`src/rtl/xmac_pkg.sv`:
```
// xmac_pkg: constants shared by the XMAC sequencer and its accumulator.
//   - ALU select codes (same values as the Atom ALU define header)
//   - XMAC request op codes
//   - sequencer FSM state encoding
package xmac_pkg;

  // ALU select codes
  localparam logic [3:0] ALU_ADD   = 4'h0;
  localparam logic [3:0] ALU_X_MUL = 4'hC;
  localparam logic [3:0] ALU_X_ADD = 4'hD;

  // Request op codes; 2'b11 is reserved and handled as RD
  localparam logic [1:0] OP_MAC = 2'b00;
  localparam logic [1:0] OP_CLR = 2'b01;
  localparam logic [1:0] OP_RD  = 2'b10;

  typedef logic [1:0] xmac_state_t;

  // FSM state encoding
  localparam xmac_state_t ST_IDLE = 2'd0;
  localparam xmac_state_t ST_MUL  = 2'd1;
  localparam xmac_state_t ST_ADD  = 2'd2;
  localparam xmac_state_t ST_RESP = 2'd3;

endpackage

```
`src/rtl/xmac_acc_reg.sv`:
```
// xmac_acc_reg: 32-bit MAC accumulator register.
//   clk, rst   : clock, asynchronous active-high reset (acc <= ACC_RST)
//   clr        : acc <= ACC_RST (and clears the saturation flag)
//   load       : acc <= load_val (ADD pass result)
//   load_val   : value from the ALU X_ADD pass
//   acc        : current accumulator value
//   sat        : sticky saturation flag (only with XMAC_SATURATE_EN)
// Macro XMAC_SATURATE_EN: saturate at 32'hFFFFFFFF instead of wrapping.
module xmac_acc_reg #(
  parameter logic [31:0] ACC_RST = 32'd0
) (
  input  logic        clk,
  input  logic        rst,
  input  logic        clr,
  input  logic        load,
  input  logic [31:0] load_val,
`ifdef XMAC_SATURATE_EN
  output logic        sat,
`endif
  output logic [31:0] acc
);

`ifdef XMAC_SATURATE_EN
  // A sum smaller than the old accumulator means the unsigned add wrapped.
  always_ff @(posedge clk or posedge rst) begin
    if (rst) begin
      acc <= ACC_RST;
      sat <= 1'b0;
    end else if (clr) begin
      acc <= ACC_RST;
      sat <= 1'b0;
    end else if (load) begin
      if (load_val < acc) begin
        acc <= '1;
        sat <= 1'b1;
      end else begin
        acc <= load_val;
      end
    end
  end
`else
  always_ff @(posedge clk or posedge rst) begin
    if (rst) begin
      acc <= ACC_RST;
    end else if (clr) begin
      acc <= ACC_RST;
    end else if (load) begin
      acc <= load_val;
    end
  end
`endif

endmodule

```
`src/rtl/xmac_sequencer.sv`:
```
// xmac_sequencer: multiply-accumulate controller built from two Atom ALU
// passes (X_MUL then X_ADD against an internal accumulator).
//   clk_i, rst_i            : clock, asynchronous active-high reset
//   req_valid_i/req_ready_o : request handshake
//   req_op_i, req_a_i       : op (MAC/CLR/RD, 2'b11 as RD), MAC operand
//   alu_a_o/alu_b_o/alu_sel_o, alu_out_i : borrowed ALU interface
//   alu_busy_o              : sequencer drives the ALU this cycle
//   rsp_valid_o/rsp_ready_i : response handshake
//   rsp_data_o              : accumulator value after the op
//   sat_o                   : sticky saturation flag (XMAC_SATURATE_EN only)
// Macro XMAC_SATURATE_EN: saturating accumulator plus sat_o port.
module xmac_sequencer
  import xmac_pkg::*;
#(
  parameter logic [31:0] ACC_RST = 32'd0
) (
  input  logic        clk_i,
  input  logic        rst_i,
  input  logic        req_valid_i,
  output logic        req_ready_o,
  input  logic [1:0]  req_op_i,
  input  logic [31:0] req_a_i,
  output logic [31:0] alu_a_o,
  output logic [31:0] alu_b_o,
  output logic [3:0]  alu_sel_o,
  input  logic [31:0] alu_out_i,
  output logic        alu_busy_o,
  output logic        rsp_valid_o,
  input  logic        rsp_ready_i,
`ifdef XMAC_SATURATE_EN
  output logic        sat_o,
`endif
  output logic [31:0] rsp_data_o
);

  xmac_state_t state;
  logic [31:0] opnd;
  logic [31:0] prod;
  logic [31:0] acc;
  logic        accept;
  logic        acc_clr;
  logic        acc_load;

  assign accept   = req_valid_i && (state == ST_IDLE);
  assign acc_clr  = accept && (req_op_i == OP_CLR);
  assign acc_load = (state == ST_ADD);

  always_ff @(posedge clk_i or posedge rst_i) begin
    if (rst_i) begin
      state <= ST_IDLE;
      opnd  <= '0;
      prod  <= '0;
    end else begin
      case (state)
        ST_IDLE: begin
          if (accept) begin
            if (req_op_i == OP_MAC) begin
              opnd  <= req_a_i;
              state <= ST_MUL;
            end else begin
              state <= ST_RESP;
            end
          end
        end
        ST_MUL: begin
          prod  <= alu_out_i;
          state <= ST_ADD;
        end
        ST_ADD: begin
          state <= ST_RESP;
        end
        default: begin
          if (rsp_ready_i) state <= ST_IDLE;
        end
      endcase
    end
  end

  xmac_acc_reg #(
    .ACC_RST (ACC_RST)
  ) u_acc (
    .clk      (clk_i),
    .rst      (rst_i),
    .clr      (acc_clr),
    .load     (acc_load),
    .load_val (alu_out_i),
`ifdef XMAC_SATURATE_EN
    .sat      (sat_o),
`endif
    .acc      (acc)
  );

  // ALU drive is decoded from state and internal registers only, so no
  // combinational path exists from req_* to the ALU.
  always_comb begin
    alu_a_o    = '0;
    alu_b_o    = '0;
    alu_sel_o  = ALU_ADD;
    alu_busy_o = 1'b0;
    case (state)
      ST_MUL: begin
        alu_busy_o = 1'b1;
        alu_sel_o  = ALU_X_MUL;
        alu_a_o    = opnd;
      end
      ST_ADD: begin
        alu_busy_o = 1'b1;
        alu_sel_o  = ALU_X_ADD;
        alu_a_o    = prod;
        alu_b_o    = acc;
      end
      default: ;
    endcase
  end

  assign req_ready_o = (state == ST_IDLE);
  assign rsp_valid_o = (state == ST_RESP);
  assign rsp_data_o  = acc;

endmodule

```
`config.mk`:
```
export PLATFORM = asap7
export DESIGN_NAME = xmac_sequencer
export DESIGN_NICKNAME = d
export VERILOG_FILES = /design/src/rtl/xmac_pkg.sv /design/src/rtl/xmac_acc_reg.sv /design/src/rtl/xmac_sequencer.sv
export SDC_FILE = /design/constraint.sdc
export NUM_CORES = 1
export LEC_CHECK = 0
export BUFFER_PORTS_ARGS = -buffer_cell BUFx2_ASAP7_75t_R
export CAP_MARGIN = 20
export CORE_ASPECT_RATIO = 0.7
export CORE_MARGIN = 1
export CORE_UTILIZATION = 53
export CORNER = TC
export CTS_BUF_LIST = BUFx4_ASAP7_75t_R BUFx8_ASAP7_75t_R BUFx16f_ASAP7_75t_R
export CTS_CLUSTER_DIAMETER = 15
export DETAILED_ROUTE_END_ITERATION = 6
export PLACE_DENSITY = 0.85
export SLEW_MARGIN = 10
export SYNTH_ARGS = -nofsm -noshare
export SYNTH_HDL_FRONTEND = slang
export SYNTH_SLANG_ARGS = --single-unit
```
`constraint.sdc`:
```
# times in ps, capacitances in fF
create_clock -name clk_i -period 395 [get_ports clk_i]
set_input_delay 39.5 -clock clk_i [delete_from_list [all_inputs] [get_ports clk_i]]
set_output_delay 39.5 -clock clk_i [all_outputs]
set_load 5 [all_outputs]
```
Yosys cells after proc, flatten, opt, wreduce, memory -nomap -nowiden
Index checks and enable logic that the tools add are counted.
{"block": "totals", "ff_bits": 98, "ram_bits": 0, "latchBits": 0, "mem_bits_ro": 0, "in_bits": 70, "n_memories": 0}
{"block": "op_classes", "reduce_logical": 9, "add_sub_neg": 0, "multipliers": 0, "div": 0, "shift": 0, "n_eq_ne": 5, "n_mux": 10, "n_bitwise": 0, "n_lt_le_gt_ge": 0}
{"cell": "$mux W32", "n": 3}
{"cell": "$pmux W32 S2", "n": 1}
{"cell": "$pmux W4 S2", "n": 1}
{"cell": "$mux W2", "n": 3}
{"cell": "$pmux W2 S3", "n": 1}
{"cell": "$eq A2 B1 Y1 const B", "n": 2}
{"cell": "$eq A2 B2 Y1 const B", "n": 2}
{"cell": "$logic_not A2 Y1", "n": 2}
{"cell": "$reduce_bool A4 Y1", "n": 1}
{"cell": "$reduce_and A3 Y1", "n": 1}
{"cell": "$logic_and A1 B1 Y1", "n": 2}
{"cell": "$ne A2 B1 Y1 const B", "n": 1}
{"cell": "$reduce_and A2 Y1", "n": 1}
{"cell": "$reduce_bool A2 Y1", "n": 1}
{"cell": "$reduce_or A2 Y1", "n": 1}
{"cell": "$mux W1", "n": 1}

Logic depth before layout (Yosys ltp)
Gate-level depths: netlist of the first run.
{"block": "depth", "ltp_word": 4, "mapped_depth": 7, "mapped_depth_nobuf": 3}

Cells and area by module
A second synthesis of the first run with hierarchy kept.
{"block": "unflattened", "cells_unflattened": 560, "area_unflattened_um2": 78.222}
{"module": "xmac_sequencer", "instances": 1, "area_per_inst_um2": 53.407, "cells_per_inst": 387, "seq_area_each_um2": 25.019}
{"module": "xmac_acc_reg", "instances": 1, "area_per_inst_um2": 24.815, "cells_per_inst": 173, "seq_area_each_um2": 12.131}

Worst setup path before layout of the first run
Ideal clock, no wire load.
{"block": "synth_timing", "path_kind": "flip-flop to output port", "start": "reg state[1]", "end": "out alu_sel_o[2]", "arrival_time_ps": 252.9, "path_stages_with_launch": 8, "required_time_ps": 355.5, "path_slack_ps": 102.6, "cell_sequence": "DFFASRHQNx1 > BUFx6f > INVx2 > NAND2x1 > BUFx3 > BUFx3 > NAND2x1 > BUFx2"}
{"block": "synth_via", "elab_chain_len": 2, "elab_cells_between_ends": 3, "classes_between": "eq/ne (2); mux (1)"}
{"item": "start: declaration", "line": "xmac_sequencer.sv:36", "source": "xmac_state_t state;"}
{"item": "start signal: assignment", "line": "xmac_sequencer.sv:50", "source": "state <= ST_IDLE;"}
{"item": "start signal: assignment", "line": "xmac_sequencer.sv:59", "source": "state <= ST_MUL;"}
{"item": "start signal: assignment", "line": "xmac_sequencer.sv:61", "source": "state <= ST_RESP;"}
{"item": "$eq A2 B2 Y1 / $eq A2 B1 Y1 (equally long branches)", "line": "xmac_sequencer.sv:100", "source": "case (state)"}
{"item": "$pmux W4 S2 (*)", "line": "xmac_sequencer.sv:100"}
{"item": "end: declaration", "line": "xmac_sequencer.sv:25", "source": "output logic [3:0] alu_sel_o,"}
Every way passes the cells marked *; elsewhere a longest branch is shown, timed or not.

Final worst setup path of the first run
{"block": "layout_timing", "start": "reg state[1]", "end": "out alu_b_o[21]"}
{"block": "layout_via", "elab_chain_len": 2}
{"item": "$eq A2 B2 Y1", "line": "xmac_sequencer.sv:100"}
{"item": "$mux W32", "line": "xmac_sequencer.sv:100"}
{"item": "end: declaration", "line": "xmac_sequencer.sv:24", "source": "output logic [31:0] alu_b_o,"}
Every way passes these cells.

==> flow_summary.json, run 1 <==
{
  "status": "complete, but fails checks",
  "violations": "hold timing",
  "worstMarginPinSlew_ps": 211.8,
  "grt_max_degree": 99,
  "critPathMaxFanout": 97,
  "ioPinCount": 173,
  "seqCellArea_sq_um": 37.15,
  "synth_top_area_cell": "DFFASRHQNx1",
  "cts.repair.resized": 0,
  "drc": 0,
  "wl_per_cell_um": 2.140,
  "cts_root_buf": "BUFx4",
  "maxSlewHeadroom_pct": 33.82,
  "portBuffers": 171,
  "clk_latency_ps": 66,
  "drive_gt1_share_pct": 40.36,
  "yosys-top-cells-area": "DFFASRHQNx1 50%, OA21x2 9.2%, OAI22x1 6.3%",
  "vias": 6158,
  "power_frac_clock_pct": 7.7,
  "crit_required_ps": 356,
  "r2r_end": "u_acc.acc[29]$_DFFE_PP0P_",
  "nFillCells": 726,
  "grt_pass1_wl_mm": 2.793,
  "rows": 36,
  "leakagePower_uw": 0.06108,
  "syn_area_per_cell_sq_um": 0.1408,
  "worst_setup_path_end_kind": "output pin",
  "drt_wl_total_mm": 1.830,
  "worstSetupPathType": "flip-flop to output pin",
  "first_pass_iters": 4,
  "area_growth_pct": 24.24,
  "r2r_start": "state[1]$_DFFE_PP0P_",
  "via_per_inst": 7.202,
  "startpoint": "state[1]$_DFFE_PP0P_",
  "htree_levels": 3,
  "n_antenna_cell": 0,
  "switchingPower_uw": 925.9,
  "cts.sinks": 98,
  "die_y_um": 11.93,
  "netlist_instances": 530,
  "reg2reg_depth": 4,
  "synth_top_area_share_pct": 49.78,
  "core-area_sq_um": 137.5,
  "multi_input_area_sq_um": 28.36,
  "irDropWorstVdd_v": 0.005894,
  "ys_ff_latch": 98,
  "hold_violations": 5,
  "dieArea_sq_um": 193.0,
  "p_int_uw": 1060,
  "cp-endpoint": "alu_b_o[21]",
  "p_sw_share_pct": 46.62,
  "grt-ovfl-total": 0,
  "finalCritPeriodShare_pct": 99.16,
  "grt_pass1_vias": 5404,
  "yosysSeqAreaShare_pct": 49.78,
  "yosysUniqueCellTypes": 21,
  "drtAntennaViolNets": 0,
  "fin_util_pct": 67.43,
  "final_common_cell": "BUFx2",
  "worstPathArrival_ps": 352,
  "clockBufferDepth": 2,
  "max-cap-violations": 0,
  "start_util_pct": 54.27,
  "max_freq_mhz": 2553,
  "fin_crit_ps": 391.7,
  "setup_tns_ps": 0,
  "nets": 849,
  "finalSetupViolCount": 0,
  "dieWidth_um": 16.18,
  "start_kind": "flip-flop",
  "netlist_area_sq_um": 74.64,
  "power.density_nw_per_um2": 21420,
  "drv_slew": 0,
  "hold_class": "primary input to asynchronous set/reset pin",
  "fin_skew_ps": 5.153,
  "post-cts-setup-buffer-count": 0,
  "numCtsBuffers": 9,
  "postCtsHoldBufs": 1,
  "hpwlAfterDp_mm": 1.316,
  "gp_congestion": 0.5807,
  "drt_iter0_drc": 184,
  "ys_warn_count": 1,
  "cts.clk_slew.worst_paths_ps": 29,
  "grt_setup_unrepaired": "false",
  "grt_usage_pct": 11.22,
  "cts_tree": "done",
  "hold-worst-slack_ps": -4.177,
  "layout_common_cells": "187 x BUFx2, 103 x INVx1, 98 x DFFASRHQNx1, 98 x TIEHIx1, 67 x OA21x2",
  "pwr-share-comb_pct": 60.4,
  "reg2reg_slack_ps": 104,
  "p_seq_share_pct": 31.9
}
[final cells by class]
type | instances | area share, %
well taps | 72 | 2.264
clock inverters | 4 | 0.3774
clock buffers | 11 | 1.211
multi-input cells | 269 | 30.58
inverters | 105 | 5.000
flip-flops and latches | 98 | 40.06
tie cells | 99 | 4.670
repair buffers | 197 | 15.83
[how the worst min path moves through the flow]
stage	depth (start not counted)	startpoint	endpoint	slack [ps]
2_1_floorplan	1	req_valid_i	state[0]$_DFFE_PP0P_	47
3_3_place_gp	2	req_valid_i	state[0]$_DFFE_PP0P_	68
3_5_place_dp	2	req_valid_i	state[0]$_DFFE_PP0P_	70
4_1_cts	2	alu_out_i[24]	u_acc.acc[24]$_DFFE_PP0P_	0.7
5_1_grt	2	alu_out_i[22]	u_acc.acc[22]$_DFFE_PP0P_	0.01
6_report	2	rst_i	u_acc.acc[6]$_DFFE_PP0P_	-4
[cell usage after synthesis (all sizes together)]
master	count
INV	105
DFFASRHQN	98
OA21	67
BUF	56
AO21	33
OR3	33
AND3	32
OA211	32
OAI22	32
OR5	32
NAND2	4
AND2	1
AND5	1
NOR2	1
OR4	1
TIEHI	1
TIELO	1
[power by group through the flow]
stage	clock network [uW]	logic [uW]	registers, uW
floorplan	0	981	612
global placement	0	1180	638
detailed placement	0	1190	639
CTS	154	1200	631
global route	160	1240	640
finish	153	1200	633
[metrics by stage]
step                      instance area (sq um)  worst slack (ps)  instances  power (uW)  hold WS, ps
after floorplan                           78.88             95.82        627        1593        46.64
after global placement                    90.09             96.30        824        1816        68.49
after detailed placement                  90.09             90.39        824        1833        70.09
after CTS                                 91.64             15.85        840        1981       0.6526
after global routing                      92.73            0.2157        855        2043      0.01197
final                                     92.73             3.328        855        1986       -4.177
[registers in the layout (all words and copies together) (netlist names)]
| register | flops |
|---|---|
| state | 2 |
| u_acc.acc | 32 |
| opnd | 32 |
| prod | 32 |
[logic make-up after synthesis]
kind of cell	synth area share, %
AOI/OAI and AO/OA	24.28
buffers and inverters	12.11
and+or+nand+nor	13.71
DFF	49.78
other	0.1172
[worst max-delay path, cell delays in order (launching register included)]
cell         delay [ps]
DFFASRHQNx1          94
INVx2                23
BUFx6f               46
AND3x1               48
BUFx2                29
[routing by layer]
layer | routed length, um | share of wire, % | up-vias | track usage, %
M1 | - | - | 2222 | -
M6 | 0 | 0 | 0 | 0
M2 | 696 | 38 | 3285 | 28.86
M7 | 0 | 0 | - | 0
M4 | 238 | 13 | 103 | 3.601
M5 | 76 | 4.2 | 0 | 3.501
M3 | 818 | 45 | 548 | 19.68
Note: power is estimated with default switching activity, not from simulation.
==> inputs of run 2 (changes only) <==
Settings changed: CELL_PAD_IN_SITES_DETAIL_PLACEMENT set to 2, CELL_PAD_IN_SITES_GLOBAL_PLACEMENT set to 2, CORE_UTILIZATION 53 to 34, TNS_END_PERCENT set to 30.
==> run 2 against run 1 <==
Against the previous run: the flow finishes with violations (setup timing); register-to-register slack lost 12 ps; cell area grew 2.2%; global-route usage shrank 2.1 points; largest cell class unchanged; highest routed layer unchanged.
==> flow_summary.json, run 2 (synthesized netlist as in run 1, its figures left out) <==
{
  "status": "complete, but fails checks",
  "violations": "setup timing",
  "drc": 0,
  "fin_crit_ps": 395.6,
  "worstMarginPinSlew_ps": 244.8,
  "rows": 45,
  "min_from": "alu_out_i[12]",
  "power.density_nw_per_um2": 21230,
  "max-cap-violations": 0,
  "grt-ovfl-total": 0,
  "multi_input_area_sq_um": 28.36,
  "vias": 6202,
  "htree_levels": 3,
  "cpPeakStageDelay_ps": 81,
  "start_util_pct": 34.79,
  "maxSlewHeadroom_pct": 23.51,
  "max_freq_mhz": 2528,
  "gp_congestion": 0.5569,
  "cts_root_buf": "BUFx4",
  "grt_usage_pct": 9.155,
  "crit_cells": 4,
  "dieArea_sq_um": 283.7,
  "crit_required_ps": 356,
  "cts.clk_slew.worst_paths_ps": 30,
  "fin_skew_ps": 4.116,
  "n_antenna_cell": 0,
  "reg_top3": "opnd: 32 flops, prod: 32 flops, u_acc.acc: 32 flops",
  "finalSetupViolCount": 5,
  "r2r_end": "u_acc.acc[30]$_DFFE_PP0P_",
  "setup_tns_ps": -2.524,
  "grt_pass1_wl_mm": 3.305,
  "first_pass_iters": 3,
  "reg2reg_depth": 5,
  "layout_common_cells": "202 x BUFx2, 103 x INVx1, 98 x DFFASRHQNx1, 98 x TIEHIx1, 67 x OA21x2",
  "drt_iter0_drc": 204,
  "start_kind": "flip-flop",
  "cts.sinks": 98,
  "dieWidth_um": 19.71,
  "r2r_start": "state[1]$_DFFE_PP0P_",
  "drt_wl_total_mm": 2.205,
  "final_common_cell": "BUFx2",
  "via_per_inst": 6.937,
  "worst_setup_path_end_kind": "output pin",
  "grt_setup_unrepaired": "false",
  "hold_class": "primary input to flip-flop",
  "hpwlAfterDp_mm": 1.620,
  "reg2reg_slack_ps": 92,
  "portBuffers": 171,
  "grt_max_degree": 98,
  "leakagePower_uw": 0.06266,
  "ioPinCount": 173,
  "grt_pass1_vias": 5795,
  "critPathMaxFanout": 97,
  "cp_num_buf_inv": 3,
  "drive_gt1_share_pct": 41.92,
  "worstSetupPathType": "flip-flop to output pin",
  "finalCritPeriodShare_pct": 100.2,
  "die_y_um": 14.40,
  "wl_per_cell_um": 2.466,
  "crit_family": "buffers and inverters",
  "area_growth_pct": 27.00,
  "drv_slew": 0,
  "seqCellArea_sq_um": 37.15,
  "cp_cell_sequence": "INVx2 > BUFx6f > AND3x1 > BUFx2",
  "clk_latency_ps": 66,
  "holdPathEnd": "u_acc.acc[12]$_DFFE_PP0P_",
  "nets": 870,
  "core-area_sq_um": 214.5,
  "cts.repair.resized": 0,
  "nFillCells": 1442,
  "drtAntennaViolNets": 0,
  "numCtsBuffers": 9,
  "fin_ws_ps": -0.6349,
  "cts_tree": "done",
  "holdPathStages": 2,
  "clockBufferDepth": 2,
  "fin_util_pct": 44.18,
  "cp_slowest_cell": "DFFASRHQNx1",
  "pre_cts_ws_ps": 92.41,
  "worstPathArrival_ps": 356,
  "irDropWorstVdd_v": 0.005525,
  "hold_violations": 0
}
## run 2: worst max-delay path by stage
stage          slack [ps]            startpoint             endpoint
5_1_grt                 4  state[0]$_DFFE_PP0P_          alu_b_o[30]
3_5_place_dp           92  state[1]$_DFFE_PP0P_           alu_a_o[1]
6_report             -0.6  state[1]$_DFFE_PP0P_          alu_b_o[27]
4_1_cts                14  state[1]$_DFFE_PP0P_           alu_a_o[1]
3_3_place_gp          101  state[1]$_DFFE_PP0P_          alu_a_o[11]
2_1_floorplan          96                 rst_i  opnd[0]$_DFFE_PP0P_
## run 2: timing repair
item	4_1_cts	5_1_grt
setup buffers	0	4
endpoints found under the setup margin	0	23
endpoints found under the hold margin	52	14
hold buffers	17	14
## run 2: metrics by stage
step | std cells | total power (uW) | hold WS [ps] | instance area, sq um
after CTS | 876 | 2008 | 0.1201 | 93.41
after global placement | 844 | 1835 | 68.24 | 90.73
after detailed placement | 844 | 1855 | 69.70 | 90.73
after floorplan | 627 | 1593 | 46.64 | 78.88
final | 894 | 2012 | 3.396 | 94.78
after global routing | 894 | 2081 | 0.2868 | 94.78
## run 2: layout make-up
cell class	instances	share of cell area (%)
Sequential cell	98	39.19
Multi-Input combinational cell	269	29.92
Timing Repair Buffer	218	17.14
Inverter	105	4.892
Tie cell	99	4.569
Tap cell	90	2.769
Clock buffer	9	0.9691
Clock inverter	6	0.5538
## run 2: power by group
group / total, uW / internal [uW] / leakage [uW] / switching [uW]
logic: 1230 / 494 / 0.0430 / 731
clock network: 152 / 49.0 / 0.00169 / 103
registers: 635 / 520 / 0.0180 / 115
total: 2010 / 1060 / 0.0627 / 949
## run 2: per-layer routing
metal	wire [um]	track usage [%]	vias up
M1	-	-	2264
M2	955	23.07	3491
M3	984	16.31	345
M4	183	3.147	102
M5	81	2.657	0
M6	0	0	0
M7	0	0	-
